Note: the PDK is modified. The flow below ran on IHP SG13G2 with a modified .lib file, in which the cells' delays, pin capacitances and power were randomly rescaled. The results are therefore not those of the original IHP SG13G2. The other PDK files (.lef, .gds, wire RC) are unchanged.

[src/rtl/regfile_op_sequencer_pkg.sv]
// regfile_op_sequencer_pkg: shared widths, instruction field layout, opcodes and FSM states
package regfile_op_sequencer_pkg;
  localparam int DATA_W  = 4;
  localparam int SEL_W   = 2;
  localparam int INSTR_W = 10;
  localparam int OP_LSB  = 7;
  localparam int RD_LSB  = 5;
  localparam int RS1_LSB = 3;
  localparam int RS2_LSB = 1;
  typedef enum logic [2:0] {OP_NOP, OP_ADD, OP_SUB, OP_AND, OP_OR, OP_XOR, OP_MOV, OP_LDI} op_e;
  typedef enum logic [1:0] {S_IDLE, S_READ, S_EXEC, S_WB} state_e;
  function automatic op_e instr_op(input logic [INSTR_W-1:0] i);
    return op_e'(i[OP_LSB+:3]);
  endfunction
  function automatic logic [SEL_W-1:0] instr_rd(input logic [INSTR_W-1:0] i);
    return i[RD_LSB+:SEL_W];
  endfunction
  function automatic logic [SEL_W-1:0] instr_rs1(input logic [INSTR_W-1:0] i);
    return i[RS1_LSB+:SEL_W];
  endfunction
  function automatic logic [SEL_W-1:0] instr_rs2(input logic [INSTR_W-1:0] i);
    return i[RS2_LSB+:SEL_W];
  endfunction
  // LDI immediate overlaps rs1/rs2 and the reserved bit
  function automatic logic [DATA_W-1:0] instr_imm(input logic [INSTR_W-1:0] i);
    return i[DATA_W-1:0];
  endfunction
endpackage

[src/rtl/regfile_op_sequencer_alu.sv]
// regfile_op_sequencer_alu: combinational ALU; carry is carry-out for ADD, borrow for SUB
module regfile_op_sequencer_alu
  import regfile_op_sequencer_pkg::*;
(
  input  op_e               op,
  input  logic [DATA_W-1:0] a,
  input  logic [DATA_W-1:0] b,
  input  logic [DATA_W-1:0] imm,
  output logic [DATA_W-1:0] y,
  output logic              carry
);
  logic [DATA_W:0] sum;
  logic [DATA_W:0] diff;
  assign sum  = {1'b0, a} + {1'b0, b};
  assign diff = {1'b0, a} - {1'b0, b};
  always_comb begin
    y     = '0;
    carry = 1'b0;
    case (op)
      OP_ADD: {carry, y} = sum;
      OP_SUB: {carry, y} = diff;
      OP_AND: y = a & b;
      OP_OR:  y = a | b;
      OP_XOR: y = a ^ b;
      OP_MOV: y = a;
      OP_LDI: y = imm;
      default: y = '0;
    endcase
  end
endmodule

[src/rtl/regfile_op_sequencer.sv]
// regfile_op_sequencer: 4-cycle IDLE/READ/EXEC/WB controller, sole write master of a 4x4 register file.
// Define REGSEQ_FLAGS_EN to add the registered flag_z/flag_c outputs.
module regfile_op_sequencer
  import regfile_op_sequencer_pkg::*;
(
  input  logic               clk,
  input  logic               reset,
  input  logic               instr_valid,
  output logic               instr_ready,
  input  logic [INSTR_W-1:0] instr,
  output logic [SEL_W-1:0]   read_sel1,
  output logic [SEL_W-1:0]   read_sel2,
  input  logic [DATA_W-1:0]  operand1,
  input  logic [DATA_W-1:0]  operand2,
  output logic [SEL_W-1:0]   write_sel,
  output logic [DATA_W-1:0]  write_data,
  output logic               write_enable,
  output logic               busy,
  output logic               done,
  output logic [DATA_W-1:0]  result
`ifdef REGSEQ_FLAGS_EN
  ,
  output logic               flag_z,
  output logic               flag_c
`endif
);
  state_e              state, next;
  logic [INSTR_W-1:0]  instr_q;
  logic [DATA_W-1:0]   op_a, op_b;
  logic [DATA_W-1:0]   alu_y;
  logic                alu_c;
  op_e                 op;
  assign op = instr_op(instr_q);
  regfile_op_sequencer_alu u_alu (
    .op    (op),
    .a     (op_a),
    .b     (op_b),
    .imm   (instr_imm(instr_q)),
    .y     (alu_y),
    .carry (alu_c)
  );
  always_ff @(posedge clk or posedge reset) begin
    if (reset) begin
      state      <= S_IDLE;
      instr_q    <= '0;
      op_a       <= '0;
      op_b       <= '0;
      read_sel1  <= '0;
      read_sel2  <= '0;
      write_sel  <= '0;
      write_data <= '0;
      result     <= '0;
    end else begin
      state <= next;
      if (state == S_IDLE && instr_valid) begin
        instr_q   <= instr;
        read_sel1 <= instr_rs1(instr);
        read_sel2 <= instr_rs2(instr);
      end
      if (state == S_READ) begin
        op_a <= operand1;
        op_b <= operand2;
      end
      if (state == S_EXEC) begin
        result     <= alu_y;
        write_sel  <= instr_rd(instr_q);
        write_data <= alu_y;
      end
    end
  end
`ifdef REGSEQ_FLAGS_EN
  always_ff @(posedge clk or posedge reset) begin
    if (reset) begin
      flag_z <= 1'b0;
      flag_c <= 1'b0;
    end else if (state == S_EXEC && op != OP_NOP) begin
      flag_z <= alu_y == '0;
      flag_c <= alu_c;
    end
  end
`else
  logic unused_carry;
  assign unused_carry = alu_c;
`endif
  // strobes decode from state so an async reset kills them immediately
  always_comb begin
    next         = state;
    instr_ready  = state == S_IDLE;
    busy         = state != S_IDLE;
    done         = state == S_WB;
    write_enable = state == S_WB && op != OP_NOP;
    case (state)
      S_IDLE: next = instr_valid ? S_READ : S_IDLE;
      S_READ: next = S_EXEC;
      S_EXEC: next = S_WB;
      S_WB:   next = S_IDLE;
      default: next = S_IDLE;
    endcase
  end
endmodule

[config.mk]
export PLATFORM = ihp-sg13g2
export DESIGN_NAME = regfile_op_sequencer
export DESIGN_NICKNAME = d
export VERILOG_FILES = /design/src/rtl/regfile_op_sequencer_pkg.sv /design/src/rtl/regfile_op_sequencer_alu.sv /design/src/rtl/regfile_op_sequencer.sv
export SDC_FILE = /design/constraint.sdc
export NUM_CORES = 1
export LEC_CHECK = 0
export BUFFER_PORTS_ARGS = -buffer_cell sg13g2_buf_2
export CAP_MARGIN = 20
export CORE_MARGIN = 24
export CORE_UTILIZATION = 49
export CTS_CLUSTER_SIZE = 8
export DETAILED_ROUTE_END_ITERATION = 8
export LIB_FILES = /design/modified/sg13g2_stdcell_typ_1p20V_25C.lib
export PLACE_DENSITY = 0.86
export SLEW_MARGIN = 20
export SYNTH_ARGS = -nofsm -noshare
export SYNTH_HDL_FRONTEND = slang
export SYNTH_SLANG_ARGS = --single-unit
export TNS_END_PERCENT = 10
[constraint.sdc]
create_clock -name clk -period 1 [get_ports clk]
set_input_delay 0.05 -clock clk [delete_from_list [all_inputs] [get_ports clk]]
set_output_delay 0.05 -clock clk [all_outputs]
set_load 0.01 [all_outputs]
[ihp-sg13g2_excerpts/config.mk]
# Excerpt of ihp-sg13g2/config.mk
# The design's config.mk overrides what is set with ?=.
export DONT_USE_CELLS += \
sg13g2_lgcp_1 \
sg13g2_sighold \
sg13g2_slgcp_1 \
sg13g2_dfrbp_2
export IO_PLACER_V ?= Metal2
export IO_PLACER_H ?= Metal3
export MIN_ROUTING_LAYER    ?= Metal2
export MAX_ROUTING_LAYER    ?= Metal5
[ihp-sg13g2_excerpts/tech.lef]
# Excerpt of ihp-sg13g2/lef/sg13g2_tech.lef
LAYER Metal1
  TYPE ROUTING ;
  DIRECTION HORIZONTAL ;
  PITCH 0.42 ;
  WIDTH 0.16 ;
END Metal1
LAYER Metal2
  TYPE ROUTING ;
  DIRECTION VERTICAL ;
  PITCH 0.48 ;
  WIDTH 0.20 ;
END Metal2
LAYER Metal3
  TYPE ROUTING ;
  DIRECTION HORIZONTAL ;
  PITCH 0.42 ;
  WIDTH 0.20 ;
END Metal3
LAYER Metal4
  TYPE ROUTING ;
  DIRECTION VERTICAL ;
  PITCH 0.48 ;
  WIDTH 0.20 ;
END Metal4
LAYER Metal5
  TYPE ROUTING ;
  DIRECTION HORIZONTAL ;
  PITCH 0.42 ;
  WIDTH 0.20 ;
END Metal5
# Excerpt of ihp-sg13g2/lef/sg13g2_stdcell.lef
SITE CoreSite
  CLASS CORE ;
  SIZE 0.48 BY 3.78 ;
END CoreSite
[ihp-sg13g2_excerpts/setRC.tcl]
# Excerpt of ihp-sg13g2/setRC.tcl
# kohm/um and pF/um, for estimates until the routed wires are extracted.
set_layer_rc -layer Metal2 -resistance 2.53519E-03 -capacitance 1.69121E-04
set_layer_rc -layer Metal3 -resistance 1.54329E-03 -capacitance 1.82832E-04
set_layer_rc -layer Metal4 -resistance 6.31424E-04 -capacitance 1.66454E-04
set_layer_rc -layer Metal5 -resistance 6.84051E-04 -capacitance 8.57431E-05
set_wire_rc -signal -resistance 2.07259E-03 -capacitance 1.73072E-04
set_wire_rc -clock -resistance 2.48603E-03 -capacitance 1.44812E-04
[ihp-sg13g2_excerpts/modified/cells.lib]
/* Modified .lib (not the original IHP SG13G2 values) */
/* An excerpt, not the whole library; the values are the modified ones that the flow read. It holds,
   for a selection of cell families, the type with the most total area after synthesis of the first
   run. It also covers part of the worst setup path after layout of the first run. Delay tables are
   given for some arcs of that path, cut to the rows and columns near its slews and loads. Where
   several tables fit an arc's edges, the slowest sets its delay; tables that set no delay on this
   path are left out. The other tables are samples, cut to their first index points. Everything else
   is left out. */
/* /design/modified/sg13g2_stdcell_typ_1p20V_25C.lib (modified) */
library (sg13g2_stdcell_typ_1p20V_25C) {
  delay_model : table_lookup;
  capacitive_load_unit (1,pf);
  leakage_power_unit : "1pW";
  time_unit : "1ns";
  voltage_unit : "1V";
  nom_voltage : 1.2;
  power_lut_template (POWER_7x7ds1) {
    variable_1 : input_transition_time;
    variable_2 : total_output_net_capacitance;
  }
  lu_table_template (TIMING_DELAY_7x7ds1) {
    variable_1 : input_net_transition;
    variable_2 : total_output_net_capacitance;
  }
  power_lut_template (passive_POWER_7x1ds1) {
    variable_1 : input_transition_time;
  }
  cell (sg13g2_a21oi_1) {
    area : 9.072;
    cell_leakage_power : 297.64;
    pin (Y) {
      direction : "output";
      function : "!((A1*A2)+B1)";
      max_capacitance : 0.3;
    }
    pin (A1) {
      direction : "input";
      capacitance : 0.00301392;
    }
    pin (A2) {
      direction : "input";
      capacitance : 0.00304949;
    }
    pin (B1) {
      direction : "input";
      capacitance : 0.00287829;
    }
  }
  cell (sg13g2_a221oi_1) {
    area : 14.5152;
    pin (Y) {
      direction : "output";
      function : "!((A1*A2)+(B1*B2)+C1)";
      max_capacitance : 0.3;
      timing () {
        related_pin : "A2";
        timing_sense : negative_unate;
        timing_type : combinational;
        when : "(A1 * B1 * !B2 * !C1)";
        cell_rise (TIMING_DELAY_7x7ds1) {
          index_1 ("0.0186, 0.0966");
          index_2 ("0.001, 0.0234, 0.039");
          values ( \
            "0.0996416, 0.267354, 0.382628", \
            "0.125066, 0.293835, 0.409282" \
          );
        }
      }
    }
    pin (A1) {
      direction : "input";
      capacitance : 0.00296655;
    }
    pin (A2) {
      direction : "input";
      capacitance : 0.00300247;
    }
    pin (B1) {
      direction : "input";
      capacitance : 0.00292453;
    }
    pin (B2) {
      direction : "input";
      capacitance : 0.00302059;
    }
    pin (C1) {
      direction : "input";
      capacitance : 0.0028559;
    }
  }
  cell (sg13g2_and2_1) {
    area : 9.072;
    cell_leakage_power : 297.238;
    pin (X) {
      direction : "output";
      function : "(A*B)";
      max_capacitance : 0.3;
      timing () {
        related_pin : "A";
        timing_sense : positive_unate;
        timing_type : combinational;
        cell_rise (TIMING_DELAY_7x7ds1) {
          index_1 ("0.0186, 0.0966, 0.174");
          index_2 ("0.001, 0.0234, 0.039");
          values ( \
            "0.0583418, 0.118872, 0.157331", \
            "0.0866687, 0.148056, 0.186447", \
            "0.105258, 0.167372, 0.205962" \
          );
        }
      }
    }
    pin (A) {
      direction : "input";
      capacitance : 0.0021866;
    }
    pin (B) {
      direction : "input";
      capacitance : 0.00218106;
    }
  }
  cell (sg13g2_buf_1) {
    area : 7.2576;
    cell_leakage_power : 271.38;
    pin (X) {
      direction : "output";
      function : "A";
      max_capacitance : 0.3;
    }
    pin (A) {
      direction : "input";
      capacitance : 0.0028066;
    }
  }
  cell (sg13g2_buf_2) {
    area : 9.072;
    pin (X) {
      direction : "output";
      function : "A";
      max_capacitance : 0.6;
      timing () {
        related_pin : "A";
        timing_sense : positive_unate;
        timing_type : combinational;
        cell_rise (TIMING_DELAY_7x7ds1) {
          index_1 ("0.0186, 0.0966, 0.174, 0.3294");
          index_2 ("0.001, 0.0468, 0.078");
          values ( \
            "0.0437333, 0.0984376, 0.132574", \
            "0.0729366, 0.128484, 0.162583", \
            "0.0918317, 0.148535, 0.182686", \
            "0.119178, 0.179179, 0.212775" \
          );
        }
      }
    }
    pin (A) {
      direction : "input";
      capacitance : 0.00324788;
    }
  }
  cell (sg13g2_dfrbpq_1) {
    area : 48.9888;
    cell_leakage_power : 745.353;
    pin (Q) {
      direction : "output";
      function : "IQ";
      max_capacitance : 0.3;
      timing () {
        related_pin : "CLK";
        timing_sense : non_unate;
        timing_type : rising_edge;
        cell_fall (TIMING_DELAY_7x7ds1) {
          index_1 ("0.0186, 0.0966, 0.174");
          index_2 ("0.001, 0.0234");
          values ( \
            "0.157371, 0.2133", \
            "0.195732, 0.25179", \
            "0.221521, 0.277549" \
          );
        }
      }
    }
    pin (CLK) {
      direction : "input";
      capacitance : 0.00360058;
      internal_power () {
        rise_power (passive_POWER_7x1ds1) {
          index_1 ("0.0186, 0.0966");
          values ( \
            "0.00872697, 0.0084218" \
          );
        }
      }
    }
    pin (D) {
      direction : "input";
      capacitance : 0.00184551;
    }
    pin (RESET_B) {
      direction : "input";
      capacitance : 0.00661266;
    }
    ff (IQ,IQN) {
      clear : "RESET_B'";
      clocked_on : "CLK";
      next_state : "D";
    }
  }
  cell (sg13g2_inv_1) {
    area : 5.4432;
    cell_leakage_power : 141.127;
    pin (Y) {
      direction : "output";
      function : "!(A)";
      max_capacitance : 0.3;
      timing () {
        related_pin : "A";
        timing_sense : negative_unate;
        timing_type : combinational;
        cell_rise (TIMING_DELAY_7x7ds1) {
          index_1 ("0.0186, 0.0966");
          index_2 ("0.001, 0.0234");
          values ( \
            "0.0197421, 0.081501", \
            "0.0382401, 0.122284" \
          );
        }
      }
    }
    pin (A) {
      direction : "input";
      capacitance : 0.0026954;
    }
  }
  cell (sg13g2_mux2_1) {
    area : 18.144;
    cell_leakage_power : 596.14;
    pin (X) {
      direction : "output";
      function : "(!S*A0)+(S*A1)";
      max_capacitance : 0.3;
      timing () {
        related_pin : "S";
        timing_sense : negative_unate;
        timing_type : combinational;
        when : "(A0 * !A1)";
        cell_fall (TIMING_DELAY_7x7ds1) {
          index_1 ("0.0186, 0.0966, 0.174, 0.3294");
          index_2 ("0.001, 0.0234, 0.039");
          values ( \
            "0.144151, 0.212871, 0.250443", \
            "0.178872, 0.247517, 0.285216", \
            "0.200997, 0.269519, 0.307373", \
            "0.232733, 0.301354, 0.339103" \
          );
        }
      }
      internal_power () {
        related_pin : "S";
        rise_power (POWER_7x7ds1) {
          index_1 ("0.0186, 0.0966, 0.174");
          index_2 ("0.001, 0.0234");
          values ( \
            "0.00689835, 0.0071876", \
            "0.00682893, 0.00710351", \
            "0.00680521, 0.00702599" \
          );
        }
      }
    }
    pin (A0) {
      direction : "input";
      capacitance : 0.00286397;
    }
    pin (A1) {
      direction : "input";
      capacitance : 0.00297115;
    }
    pin (S) {
      direction : "input";
      capacitance : 0.00520182;
    }
  }
  cell (sg13g2_nand2_1) {
    area : 7.2576;
    cell_leakage_power : 158.429;
    pin (Y) {
      direction : "output";
      function : "!(A*B)";
      max_capacitance : 0.3;
    }
    pin (A) {
      direction : "input";
      capacitance : 0.00251076;
    }
    pin (B) {
      direction : "input";
      capacitance : 0.00259096;
    }
  }
  cell (sg13g2_nand2b_2) {
    area : 14.5152;
    pin (Y) {
      direction : "output";
      function : "!(!A_N*B)";
      max_capacitance : 0.6;
      timing () {
        related_pin : "A_N";
        timing_sense : positive_unate;
        timing_type : combinational;
        cell_fall (TIMING_DELAY_7x7ds1) {
          index_1 ("0.0186, 0.0966, 0.174");
          index_2 ("0.001, 0.0468, 0.078");
          values ( \
            "0.0640023, 0.143057, 0.19378", \
            "0.0930141, 0.17224, 0.223028", \
            "0.11289, 0.19309, 0.243897" \
          );
        }
      }
    }
    pin (A_N) {
      direction : "input";
      capacitance : 0.00191372;
    }
    pin (B) {
      direction : "input";
      capacitance : 0.00488562;
    }
  }
  cell (sg13g2_nor2_2) {
    area : 10.8864;
    pin (Y) {
      direction : "output";
      function : "!(A+B)";
      max_capacitance : 0.3;
      timing () {
        related_pin : "B";
        timing_sense : negative_unate;
        timing_type : combinational;
        cell_rise (TIMING_DELAY_7x7ds1) {
          index_1 ("0.0186, 0.0966");
          index_2 ("0.001, 0.0234");
          values ( \
            "0.0310609, 0.0993172", \
            "0.0515849, 0.133242" \
          );
        }
      }
    }
    pin (A) {
      direction : "input";
      capacitance : 0.00725415;
    }
    pin (B) {
      direction : "input";
      capacitance : 0.0070054;
    }
  }
  cell (sg13g2_nor2b_1) {
    area : 9.072;
    cell_leakage_power : 171.941;
    pin (Y) {
      direction : "output";
      function : "!(A+!B_N)";
      max_capacitance : 0.3;
    }
    pin (A) {
      direction : "input";
      capacitance : 0.00365435;
    }
    pin (B_N) {
      direction : "input";
      capacitance : 0.00283241;
    }
  }
  cell (sg13g2_o21ai_1) {
    area : 9.072;
    cell_leakage_power : 325.465;
    pin (Y) {
      direction : "output";
      function : "!((A1+A2)*B1)";
      max_capacitance : 0.3;
      timing () {
        related_pin : "A1";
        timing_sense : negative_unate;
        timing_type : combinational;
        cell_rise (TIMING_DELAY_7x7ds1) {
          index_1 ("0.0186, 0.0966");
          index_2 ("0.001, 0.0234");
          values ( \
            "0.0675099, 0.225863", \
            "0.0963018, 0.258592" \
          );
        }
      }
      internal_power () {
        related_pin : "B1";
        rise_power (POWER_7x7ds1) {
          index_1 ("0.0186, 0.0966, 0.174");
          index_2 ("0.001, 0.0234");
          values ( \
            "0.00188149, 0.00245205", \
            "0.0017111, 0.00218983", \
            "0.00187584, 0.00202912" \
          );
        }
      }
    }
    pin (A1) {
      direction : "input";
      capacitance : 0.00306811;
    }
    pin (A2) {
      direction : "input";
      capacitance : 0.00303995;
    }
    pin (B1) {
      direction : "input";
      capacitance : 0.00292076;
    }
  }
  cell (sg13g2_or2_1) {
    area : 9.072;
    cell_leakage_power : 289.535;
    pin (X) {
      direction : "output";
      function : "(A+B)";
      max_capacitance : 0.3;
      timing () {
        related_pin : "A";
        timing_sense : positive_unate;
        timing_type : combinational;
        cell_rise (TIMING_DELAY_7x7ds1) {
          index_1 ("0.0186, 0.0966");
          index_2 ("0.001, 0.0234");
          values ( \
            "0.0614397, 0.133352", \
            "0.101948, 0.174431" \
          );
        }
      }
    }
    pin (A) {
      direction : "input";
      capacitance : 0.00229594;
    }
    pin (B) {
      direction : "input";
      capacitance : 0.00213632;
    }
  }
  cell (sg13g2_xnor2_1) {
    area : 14.5152;
    cell_leakage_power : 407.063;
    pin (Y) {
      direction : "output";
      function : "!(A^B)";
      max_capacitance : 0.3;
      timing () {
        related_pin : "B";
        timing_sense : non_unate;
        timing_type : combinational;
        cell_fall (TIMING_DELAY_7x7ds1) {
          index_1 ("0.0186, 0.0966, 0.174");
          index_2 ("0.001, 0.0234, 0.039");
          values ( \
            "0.0362958, 0.119231, 0.174939", \
            "0.0587516, 0.151003, 0.207453", \
            "0.0724909, 0.178073, 0.237144" \
          );
        }
      }
    }
    pin (A) {
      direction : "input";
      capacitance : 0.00579044;
    }
    pin (B) {
      direction : "input";
      capacitance : 0.00524096;
    }
  }
}
Results with the modified .lib:
Yosys cells after proc, flatten, opt, wreduce, memory -nomap -nowiden
Cells that the tools add are included.
{"block": "word_totals", "reg_bits": 30, "word_cells": 31, "inputBits": 21}
{"block": "op_classes", "reduce_logical": 5, "n_addsub": 2, "bitwise_logic": 3, "n_eq_ne": 10, "mux": 3}
{"cell": "$pmux 4 s7", "count": 1}
{"cell": "$eq 3x3->1 const B", "count": 4}
{"cell": "$pmux 2 s4", "count": 1}
{"cell": "$eq 3x2->1 const B", "count": 2}
{"cell": "$add 4x4->4", "count": 1}
{"cell": "$and 4x4->4", "count": 1}
{"cell": "$eq 2x2->1 const B", "count": 2}
{"cell": "$or 4x4->4", "count": 1}
{"cell": "$sub 4x4->4", "count": 1}
{"cell": "$xor 4x4->4", "count": 1}
{"cell": "$eq 3x1->1 const B", "count": 1}
{"cell": "$reduce_bool 3->1", "count": 1}
{"cell": "$eq 2x1->1 const B", "count": 1}
{"cell": "$logic_and 1x1->1", "count": 2}
{"cell": "$logic_not 2->1", "count": 1}
{"cell": "$reduce_bool 2->1", "count": 1}
{"cell": "$mux 1", "count": 1}

Logic depth before layout (Yosys ltp)
Gate-level depths: netlist of the first run.
{"block": "logic_depth", "ltp_word": 2, "mapped_depth": 7}

Hierarchy
Synthesis of the first run repeated with hierarchy kept, for this count alone.
{"block": "unflattened", "cells_unflattened": 165, "hier_area_um2": 2799.3}
{"module": "regfile_op_sequencer", "cells_per_inst": 72, "seq_area_each_um2": 1273.7, "area_per_inst_um2": 1910.6, "instances": 1}
{"module": "regfile_op_sequencer_alu", "cells_per_inst": 93, "seq_area_each_um2": 0.0, "area_per_inst_um2": 888.8, "instances": 1}

Worst setup path before layout of the first run
OpenSTA, ideal clock, no wires.
{"block": "synth_path", "path_kind": "reg-to-reg", "start": "reg instr_q[7]", "end": "reg result[3]", "path_slack_ns": 0.001, "path_stages_with_launch": 7, "arrival_ns": 0.868, "required_time_ns": 0.869, "cell_sequence": "dfrbpq_1 > nand2b_2 > nor2_2 > mux2_1 > a221oi_1 > xnor2_1 > o21ai_1"}
{"block": "synth_via", "elab_chain_cells": 2, "word_cells_on_any_way": 8, "cone_classes": "eq/ne (7); mux (1)"}
{"item": "start: declaration", "line": "regfile_op_sequencer.sv:28", "text": "logic [INSTR_W-1:0] instr_q;"}
{"item": "start signal: assignment", "line": "regfile_op_sequencer.sv:56", "text": "instr_q <= instr;"}
{"item": "$eq 3x3->1, or another cell as far along", "line": "regfile_op_sequencer_alu.sv:19", "text": "case (op)"}
{"item": "$pmux 4 s7 (*)", "line": "regfile_op_sequencer_alu.sv:19"}
{"item": "end signal: assignment", "line": "regfile_op_sequencer.sv:65", "text": "result <= alu_y;"}
{"item": "end: declaration", "line": "regfile_op_sequencer.sv:20", "text": "output logic [DATA_W-1:0] result"}
Every way passes the cells marked *; elsewhere a longest branch is shown, timed or not.
A chain may end at the register's enable or synchronous reset.

Worst setup path after layout of the first run
{"block": "layout_path", "start": "reg instr_q[7]", "end": "reg result[2]"}
Same word-level chain as after synthesis.

Use of the excerpt's cells after synthesis of the first run
{"cell_type": "dfrbpq_1", "count": 26, "total_area_um2": 1273.7}
{"cell_type": "mux2_1", "count": 16, "total_area_um2": 290.3}
{"cell_type": "o21ai_1", "count": 23, "total_area_um2": 208.7}
{"cell_type": "a21oi_1", "count": 14, "total_area_um2": 127.0}
{"cell_type": "nand2_1", "count": 14, "total_area_um2": 101.6}
{"cell_type": "buf_1", "count": 13, "total_area_um2": 94.3}
{"cell_type": "a221oi_1", "count": 4, "total_area_um2": 58.1}
{"cell_type": "xnor2_1", "count": 4, "total_area_um2": 58.1}
{"cell_type": "nor2b_1", "count": 6, "total_area_um2": 54.4}
{"cell_type": "inv_1", "count": 9, "total_area_um2": 49.0}
{"cell_type": "or2_1", "count": 5, "total_area_um2": 45.4}
{"cell_type": "and2_1", "count": 4, "total_area_um2": 36.3}
{"cell_type": "buf_2", "count": 4, "total_area_um2": 36.3}
{"cell_type": "nand2b_2", "count": 1, "total_area_um2": 14.5}
{"cell_type": "nor2_2", "count": 1, "total_area_um2": 10.9}
{"cell_type": "other types (11)", "count": 36, "total_area_um2": 362.7}
{"cell_type": "all cells", "count": 180, "total_area_um2": 2821.2}

Cell delays on the worst setup path of the routed design of the first run
With extracted wires. A load is pins plus wire; the timer also models wire resistance, so a delay can differ from the table's value at that load.
{"block": "layout_launch", "path_kind": "reg-to-reg", "launch_clock_arrival_ns": 0.1513}
{"cell_type": "dfrbpq_1", "pins": "CLK->Q", "edge_in_out": "rise->fall", "input_wire_delay_ns": 0.0000, "in_slew_ns": 0.0405, "load_cap_pF": 0.0068, "arc_delay_ns": 0.1826}
{"cell_type": "nand2b_2", "pins": "A_N->Y", "edge_in_out": "fall->fall", "input_wire_delay_ns": 0.0000, "in_slew_ns": 0.0307, "load_cap_pF": 0.0167, "arc_delay_ns": 0.0955}
{"cell_type": "nor2_2", "pins": "B->Y", "edge_in_out": "fall->rise", "input_wire_delay_ns": 0.0001, "in_slew_ns": 0.0514, "load_cap_pF": 0.0211, "arc_delay_ns": 0.1057}
{"cell_type": "buf_2", "pins": "A->X", "edge_in_out": "rise->rise", "input_wire_delay_ns": 0.0002, "in_slew_ns": 0.1052, "load_cap_pF": 0.0156, "arc_delay_ns": 0.0928}
{"cell_type": "xnor2_1", "pins": "B->Y", "edge_in_out": "rise->fall", "input_wire_delay_ns": 0.0001, "in_slew_ns": 0.0349, "load_cap_pF": 0.0046, "arc_delay_ns": 0.0548}
{"cell_type": "a221oi_1", "pins": "A2->Y", "edge_in_out": "fall->rise", "input_wire_delay_ns": 0.0000, "in_slew_ns": 0.0458, "load_cap_pF": 0.0063, "arc_delay_ns": 0.1481}
{"cell_type": "mux2_1", "pins": "S->X", "edge_in_out": "rise->fall", "input_wire_delay_ns": 0.0001, "in_slew_ns": 0.1215, "load_cap_pF": 0.0037, "arc_delay_ns": 0.1944}
{"cell_type": "nand3_1", "pins": "A->Y", "edge_in_out": "fall->rise", "input_wire_delay_ns": 0.0000, "in_slew_ns": 0.0388, "load_cap_pF": 0.0027, "arc_delay_ns": 0.0281}
{"block": "layout_capture", "arrival_ns": 1.0538, "required_time_ns": 1.0377, "path_slack_ns": -0.0161}

Results with the modified .lib:
==> results.sh, run 1 <==
export IMPL_cp_required_ns=1.04
export IMPL_ctsHtreeMaxLevel=2
export IMPL_die_w_um=124
export IMPL_grt_overflow=0
export IMPL_synth_flop_cell="dfrbpq_1"
export IMPL_wl_per_cell_um=25.4
export IMPL_ys_ff_latch=26
export IMPL_setup_viol=2
export IMPL_reg2reg_from="instr_q[7]"
export IMPL_ios=39
export IMPL_synth_area_um2=2820
export IMPL_drt_iter0_markers=86
export IMPL_hold_viol=0
export IMPL_max_slew_margin_pct=90.5
export IMPL_clk_pin_slew_ns=0.04
export IMPL_cp_end_kind="register"
export IMPL_dieArea_um2=15300
export IMPL_dr_wl_metal4_um=343
export IMPL_ant_nets=0
export IMPL_nWellTaps=0
export IMPL_wirelength_mm=6.00
export IMPL_drt_vias_per_instance=6.17
export IMPL_r2r_slack_ns=-0.02
export IMPL_die_h_um=124
export IMPL_power_leakage_uw=0.387
export IMPL_nNetsFinal=257
export IMPL_route_metal3_wl_mm=2.55
export IMPL_vias=1457
export IMPL_portBuffers=38
export IMPL_rsz0062_at_grt="true"
export IMPL_crit_path_max_fanout=3
export IMPL_cts_made_buffers=5
export IMPL_path_class="reg2reg"
export IMPL_hpwl_mm=4.86
export IMPL_setup_ws_ns=-0.0161
export IMPL_slew_viol_final=0
export IMPL_min_path_type="in2reg"
export IMPL_syn_avg_cell_area_um2=15.7
export IMPL_drc=0
export IMPL_grt_pass1_wl_mm=9.45
export IMPL_cts_buffer_depth=2
export IMPL_metal2Wirelength_mm=3.11
export IMPL_ys_types=26
export IMPL_grt_usage_pct=5.47
export IMPL_drv_fanout=0
export IMPL_syn_num_nets=201
export IMPL_clkLatencyLatePin_ns=0.15
export IMPL_firstDrtPassIters=4
export IMPL_ff2ff_path_depth=7
export IMPL_post_route_period_util_pct=102
export IMPL_maxCapViolCount=0
export IMPL_antenna_cells=0
export IMPL_area_growth_pct=19.9
export IMPL_worstHoldPathCells=3
export IMPL_synth_seq_area_share_pct=45.1
export IMPL_max_freq_mhz=984
export IMPL_max_vdd_ir_drop_uv=10300
export IMPL_yosys_warnings=1
export IMPL_failed_checks="setup timing"
export IMPL_fill_cells=282
export IMPL_layout_common_cells="47 x buf_2, 23 x o21ai_1, 22 x dfrbpq_1"
export IMPL_fin_crit_ns=1.02
export IMPL_dpl_instance_area_um2=3270
export IMPL_antenna_found_initial=0
export IMPL_grt_pass1_vias=1463
export IMPL_root_buffer="buf_4"
export IMPL_whs_endpoint="op_b[3]"
export IMPL_status="finished with violations"
export IMPL_rows=19
export IMPL_grt_max_degree=9
export IMPL_tritoncts="done"
export IMPL_p_per_area_nw_per_um2=1500
export IMPL_fin_area_um2=3380
export IMPL_fin_util_pct=62.1
export IMPL_critPathArrivalTime_ns=1.05
export IMPL_mostFrequentLayoutCell="buf_2"
export IMPL_cts_sink_count=26
export IMPL_place_gp_congestion=0.548
export IMPL_initial_utilization_pct=51.8
export IMPL_worstMarginPinSlew_ns=0.238
export IMPL_clock_skew_ns=0.00167
export IMPL_cp_start_kind="register"
export IMPL_hp_start="operand2[3]"
export IMPL_netlist_instances=180
export IMPL_core_area_um2=5450
export IMPL_drive_above_1_share_pct=26.7
export IMPL_r2r_end="result[2]"
==> worst max-delay path, stage by stage, from the launching register on <==
cell and delay (ns):
dfrbpq_1 0.18, nand2b_2 0.10, nor2_2 0.11, buf_2 0.09, xnor2_1 0.05, a221oi_1 0.15, mux2_1 0.19, nand3_1 0.03
==> synth_stat cells (all sizes together) (2+ instances only) <==
cell	instances	share of area [%]
o21ai	23	7.4
mux2	16	10
buf	17	4.6
nor2b	6	1.9
nand2b	9	3.1
nand2	14	3.6
xnor2	4	2.1
a21o	2	0.90
nand3b	3	1.4
and2	4	1.3
nand3	3	0.96
xor2	3	1.5
a221oi	4	2.1
nor2	8	2.2
inv	10	2.0
or2	5	1.6
a22oi	5	1.9
dfrbpq	26	45
nor3	2	0.64
a21oi	14	4.5
==> power by group <==
part           total, uW  switching, uW  internal (uW)
Clock                500            262            238
Sequential          2030            327           1700
Combinational       2540           1300           1240
==> how the worst max path moves through the flow <==
stage | startpoint | endpoint | slack (ns) | depth (start not counted)
2_1_floorplan | instr_q[7] | result[3] | 0.0007 | 6
3_3_place_gp | instr_q[8] | result[3] | 0.02 | 6
3_5_place_dp | instr_q[8] | result[3] | -0.01 | 6
4_1_cts | instr_q[7] | result[2] | -0.01 | 7
5_1_grt | instr_q[7] | result[3] | -0.09 | 6
6_report | instr_q[7] | result[2] | -0.02 | 7
==> through the flow <==
step | setup slack [ns] | power, uW | TNS [ns] | std cells | hold WS (ns)
after floorplan | 0.000741 | 3640 | 0 | 180 | 0.141
after global placement | 0.0157 | 4390 | 0 | 229 | 0.195
after detailed placement | -0.0143 | 4500 | -0.0235 | 229 | 0.197
after CTS | -0.00993 | 5020 | -0.00993 | 236 | 0.0308
after global routing | -0.0867 | 5440 | -0.250 | 236 | 0.0383
final | -0.0161 | 5060 | -0.0224 | 236 | 0.0349
==> final cells by class <==
cell class / instances / area (um2) / share of cell area (%)
Clock buffer: 7 / 90.7 / 2.68
Multi-Input combinational cell: 127 / 1370 / 40.5
Timing Repair Buffer: 66 / 584 / 17.3
Inverter: 10 / 56.2 / 1.66
Sequential cell: 26 / 1280 / 37.9
==> cell families (layout without fill, tap and decap cells) <==
logic type | after synthesis | in the layout | share of synthesized area (%)
mux | 16 | 16 | 10.3
xor+xnor | 7 | 7 | 3.60
flops | 26 | 26 | 45.1
simple gates | 56 | 56 | 17.6
compound gates | 48 | 48 | 16.8
buf+inv | 27 | 83 | 6.62
==> per-layer routing <==
layer	track usage (%)	vias up	part of all wire (%)
Metal1	-	743	-
Metal4	0.539	0	5.7
Metal2	14.5	658	52
Metal5	0	-	0
Metal3	7.75	56	43
==> registers in the layout, indices dropped and copies added (netlist names) <==
register,flops
state,2
op_a,4
write_sel,2
op_b,4
read_sel2,1
instr_q,8
result,4
read_sel1,1
==> repair_timing <==
action	4_1_cts	5_1_grt
setup buffers	0	0
hold buffers	0	0
gates resized for setup	2	7
pin swaps	2	4
hold endpoints to repair	0	0
setup endpoints to repair	2	5
Note: power is estimated with default switching activity, not from simulation.
==> run 2: changes to the inputs <==
CTS_BUF_LIST = sg13g2_buf_8 sg13g2_buf_16   (was unset)
Results with the modified .lib:
==> run 2 against run 1 <==
- the run still ends with setup timing unresolved
- critical path depth did not move
- non-clock buffer count rose by 3
- power increased by 5.0%
- sequential share of layout area fell by 0.68 points
- die area did not move
- routed wire length up 2.5%
- final cell count is 1.3% higher
- hold slack improved by 0.041 ns
- flip-flop and latch count is the same
- global-route usage increased by 0.23 points
- sequential power hardly changed
- setup slack better by 0.0055 ns
- largest power group unchanged
==> results.sh, run 2 (same netlist as run 1, synthesis figures left out) <==
export IMPL_status="finished with violations"
export IMPL_failed_checks="setup timing"
export IMPL_vias=1448
export IMPL_slew_viol_final=0
export IMPL_largest_register="instr_q"
export IMPL_hpwl_mm=4.86
export IMPL_path_buf_inv=1
export IMPL_place_gp_congestion=0.548
export IMPL_place_ws_ns=-0.0143
export IMPL_cts_made_buffers=5
export IMPL_core_area_um2=5450
export IMPL_fin_util_pct=63.2
export IMPL_cp_start_kind="register"
export IMPL_metal2Wirelength_mm=3.21
export IMPL_wl_per_cell_um=25.7
export IMPL_antenna_cells=0
export IMPL_drc=0
export IMPL_nNetsFinal=260
export IMPL_drt_iter0_markers=128
export IMPL_layout_common_cells="46 x buf_2, 23 x o21ai_1, 22 x dfrbpq_1"
export IMPL_initial_utilization_pct=51.8
export IMPL_r2r_end="result[2]"
export IMPL_fin_area_um2=3440
export IMPL_clock_skew_ns=0.00124
export IMPL_crit_family="simple AND/OR/NAND/NOR gates"
export IMPL_path_class="reg2reg"
export IMPL_hp_start="operand2[3]"
export IMPL_ctsHtreeMaxLevel=2
export IMPL_ios=39
export IMPL_tritoncts="done"
export IMPL_clkLatencyLatePin_ns=0.11
export IMPL_grt_pass1_vias=1479
export IMPL_hold_ws_ns=0.0760
export IMPL_critPathMaxStageDelay_ns=0.19
export IMPL_power_leakage_uw=0.379
export IMPL_rsz0062_at_grt="true"
export IMPL_grt_overflow=0
export IMPL_crit_path_max_fanout=3
export IMPL_drt_vias_per_instance=6.06
export IMPL_worstMarginPinSlew_ns=0.233
export IMPL_reg2reg_from="instr_q[7]"
export IMPL_die_h_um=124
export IMPL_cp_depth=7
export IMPL_max_slew_margin_pct=90.7
export IMPL_mostFrequentLayoutCell="buf_2"
export IMPL_nWellTaps=0
export IMPL_area_growth_pct=22.1
export IMPL_portBuffers=38
export IMPL_rows=19
export IMPL_critPathArrivalTime_ns=1.01
export IMPL_grt_max_degree=9
export IMPL_cp_cell_sequence="nand2b_2 > nor2_2 > buf_2 > xnor2_1 > a221oi_1 > mux2_1 > nand3_1"
export IMPL_setup_ws_ns=-0.0107
export IMPL_ant_nets=0
export IMPL_dr_wl_metal4_um=356
export IMPL_p_per_area_nw_per_um2=1540
export IMPL_dpl_instance_area_um2=3270
export IMPL_die_w_um=124
export IMPL_worstHoldPathCells=3
export IMPL_drive_above_1_share_pct=25.9
export IMPL_critPathSlowestCell="mux2_1"
export IMPL_fin_crit_ns=1.01
export IMPL_r2r_slack_ns=-0.01
export IMPL_cts_buffer_depth=2
export IMPL_drv_fanout=0
export IMPL_wirelength_mm=6.15
export IMPL_clk_pin_slew_ns=0.02
export IMPL_largest_reg_flops=8
export IMPL_ff2ff_path_depth=7
export IMPL_cts_sink_count=26
export IMPL_hold_viol=0
export IMPL_firstDrtPassIters=4
export IMPL_root_buffer="buf_8"
export IMPL_dieArea_um2=15300
export IMPL_cp_required_ns=1.00
export IMPL_max_freq_mhz=989
export IMPL_min_path_type="in2reg"
export IMPL_maxCapViolCount=0
export IMPL_grt_pass1_wl_mm=9.74
export IMPL_whs_endpoint="op_b[3]"
export IMPL_grt_usage_pct=5.70
export IMPL_post_route_period_util_pct=101
export IMPL_cp_end_kind="register"
export IMPL_antenna_found_initial=0
export IMPL_max_vdd_ir_drop_uv=9730
export IMPL_setup_viol=2
export IMPL_route_metal3_wl_mm=2.58
[run 2: changes by cell type in the layout (fill, tap and decap cells not counted), sizes merged]
cell	change
buf	+1
inv	+2
[run 2: final cells by class]
| type | count | area (um2) |
|---|---|---|
| inverter | 10 | 56.2 |
| timing repair buffer | 69 | 608 |
| clock buffer | 5 | 118 |
| fill | 278 | 2000 |
| multi-input combinational | 127 | 1370 |
| clock inverter | 2 | 10.9 |
| sequential | 26 | 1280 |
[run 2: tightest hold or removal path: cells and delay by family]
family,cells,cell delay [ns]
AND/OR/NAND/NOR,1,0.02
AO/OA/AOI/OAI,1,0.04
buffers and inverters,1,0.04
[run 2: timing repair]
item,in CTS,in global routing
hold buffers,0,0
gates resized for setup,3,7
endpoints found under the setup margin,2,4
pin swaps,5,4
setup buffers,1,2
[run 2: stage by stage]
| step | total power [uW] | TNS, ns | cells |
|---|---|---|---|
| after global placement | 4390 | 0 | 229 |
| after floorplan | 3640 | 0 | 180 |
| after CTS | 5250 | 0 | 237 |
| final | 5320 | -0.0209 | 239 |
| after detailed placement | 4500 | -0.0235 | 229 |
| after global routing | 5700 | -0.215 | 239 |
[run 2: layer usage]
layer	share of wire (%)	vias up	global-route usage [%]
Metal4	5.8	2	0.539
Metal2	52	636	15.2
Metal5	0	-	0
Metal1	-	751	-
Metal3	42	59	7.98
[run 2: worst max-delay path by stage]
| stage | start | end |
|---|---|---|
| finish | instr_q[7] | result[2] |
| global route | instr_q[7] | result[3] |
| CTS | instr_q[7] | result[2] |
| detailed placement | instr_q[8] | result[3] |
| global placement | instr_q[8] | result[3] |
| floorplan | instr_q[7] | result[3] |
[run 2: where the power goes]
part | switching (uW) | total (uW) | internal [uW]
logic | 1320 | 2580 | 1260
registers | 329 | 2030 | 1700
clock network | 302 | 702 | 400
total | 1950 | 5320 | 3370
==> run 3: changes to the inputs <==
REMOVE_ABC_BUFFERS = 1   (was unset)
Results with the modified .lib:
==> run 3 against run 2 <==
- first-iteration DRC count is 47% lower
- flip-flop and latch count stayed put
- utilization is 0.50 points higher
- the flow still finishes with violations (setup timing)
- sequential power hardly changed
- design area is 0.79% higher
- clock skew is 0.0010 ns higher
==> results.sh, run 3 (same netlist as run 1, synthesis figures left out) <==
export IMPL_hpwl_mm=4.86
export IMPL_seq_area_um2=1280
export IMPL_place_inst=231
export IMPL_clkLatencyLatePin_ns=0.12
export IMPL_largest_register="instr_q"
export IMPL_ant_nets=0
export IMPL_cp_required_ns=1.00
export IMPL_drv_fanout=0
export IMPL_path_class="reg2reg"
export IMPL_mostFrequentLayoutCell="buf_2"
export IMPL_drc=0
export IMPL_fin_util_pct=63.7
export IMPL_rows=19
export IMPL_ff2ff_path_depth=7
export IMPL_ios=39
export IMPL_rsz0062_at_grt="true"
export IMPL_setup_ws_ns=-0.0398
export IMPL_ctsHtreeMaxLevel=2
export IMPL_reg2reg_from="instr_q[8]"
export IMPL_grt_overflow=0
export IMPL_cp_end_kind="register"
export IMPL_portBuffers=38
export IMPL_crit_family="compound AO/OA/AOI/OAI gates"
export IMPL_grt_max_degree=9
export IMPL_cts_made_buffers=5
export IMPL_max_vdd_ir_drop_uv=13300
export IMPL_die_w_um=124
export IMPL_drt_iter0_markers=68
export IMPL_path_buf_inv=1
export IMPL_wl_per_cell_um=24.7
export IMPL_p_per_area_nw_per_um2=1520
export IMPL_grt_usage_pct=5.57
export IMPL_drive_above_1_share_pct=24.0
export IMPL_dr_wl_metal4_um=198
export IMPL_multi_input_area_um2=1370
export IMPL_crit_path_max_fanout=5
export IMPL_maxCapViolCount=0
export IMPL_drt_vias_per_instance=5.92
export IMPL_whs_endpoint="op_a[0]"
export IMPL_fill_cells=282
export IMPL_dieArea_um2=15300
export IMPL_fin_crit_ns=1.04
export IMPL_critPathArrivalTime_ns=1.04
export IMPL_worstMarginPinSlew_ns=0.224
export IMPL_critPathSlowestCell="dfrbpq_2"
export IMPL_largest_reg_flops=8
export IMPL_layout_common_cells="47 x buf_2, 29 x buf_1, 25 x dfrbpq_1"
export IMPL_place_gp_congestion=0.507
export IMPL_cp_cell_sequence="nand2b_2 > nor2_2 > buf_2 > o21ai_1 > a221oi_1 > mux2_1 > nand3_1"
export IMPL_tritoncts="done"
export IMPL_wirelength_mm=6.09
export IMPL_slew_viol_final=0
export IMPL_clock_skew_ns=0.00225
export IMPL_setup_viol=3
export IMPL_max_freq_mhz=962
export IMPL_cp_start_kind="register"
export IMPL_hp_start="operand1[0]"
export IMPL_vias=1456
export IMPL_grt_pass1_vias=1526
export IMPL_r2r_end="result[2]"
export IMPL_status="finished with violations"
export IMPL_routed_top_layer="Metal4"
export IMPL_failed_checks="setup timing"
export IMPL_worstHoldPathCells=3
export IMPL_antenna_cells=0
export IMPL_cts_sink_count=26
export IMPL_root_buffer="buf_8"
export IMPL_nWellTaps=0
export IMPL_critPathMaxStageDelay_ns=0.21
export IMPL_initial_utilization_pct=51.8
export IMPL_route_metal3_wl_mm=2.46
export IMPL_metal2Wirelength_mm=3.43
export IMPL_firstDrtPassIters=4
export IMPL_cts_hold_buffers=0
export IMPL_post_route_period_util_pct=104
export IMPL_clk_pin_slew_ns=0.03
export IMPL_core_area_um2=5450
export IMPL_die_h_um=124
export IMPL_antenna_found_initial=0
export IMPL_r2r_slack_ns=-0.04
export IMPL_grt_pass1_wl_mm=9.68
export IMPL_nNetsFinal=267
export IMPL_area_growth_pct=23.0
export IMPL_power_leakage_uw=0.373
export IMPL_final_cells=246
export IMPL_cts_buffer_depth=2
export IMPL_max_slew_margin_pct=91.0
export IMPL_hold_viol=0
export IMPL_place_ws_ns=-0.0690
export IMPL_min_path_type="in2reg"
[run 3: area by class of cell]
class                      instances  area share [%]
clock buffer                       5            3.40
clock inverter                     2           0.314
inverter                          10            1.67
multi-input combinational        127            39.5
sequential                        26            36.7
timing repair buffer              76            18.3
[run 3: how the worst max path moves through the flow]
stage	startpoint	to	slack [ns]	cells past startpoint
2_1_floorplan	instr_q[7]	result[3]	-0.09	6
3_3_place_gp	instr_q[8]	result[3]	0.002	6
3_5_place_dp	instr_q[8]	result[3]	-0.07	6
4_1_cts	instr_q[7]	result[2]	0.002	7
5_1_grt	instr_q[8]	result[2]	-0.11	7
6_report	instr_q[8]	result[2]	-0.04	7
[run 3: through the flow]
stage,hold WS [ns],area (um2),TNS [ns],power (uW)
final,0.0706,3470,-0.0631,5270
after CTS,0.0665,3450,0,5250
after detailed placement,0.193,3260,-0.0690,4470
after global routing,0.0712,3470,-0.243,5660
after floorplan,0.141,2690,-0.116,3490
after global placement,0.191,3260,0,4370
[run 3: power by group]
part	switching, uW	internal (uW)
combinational	1300	1250
sequential	335	1690
clock	295	400
[run 3: routing by layer]
layer	up-vias	track usage, %
Metal2	647	14.8
Metal5	-	0
Metal4	0	0.150
Metal1	769	-
Metal3	40	8.14
[run 3: worst min-delay path, cell delays in order]
cell	delay [ns]
buf_2	0.04
nand2_1	0.02
o21ai_1	0.04
[run 3: timing repair]
action / 4_1_cts / 5_1_grt
setup buffers: 8 / 0
endpoints found under the setup margin: 2 / 4
endpoints found under the hold margin: 0 / 0
resized for setup: 1 / 5
pin swaps: 4 / 5
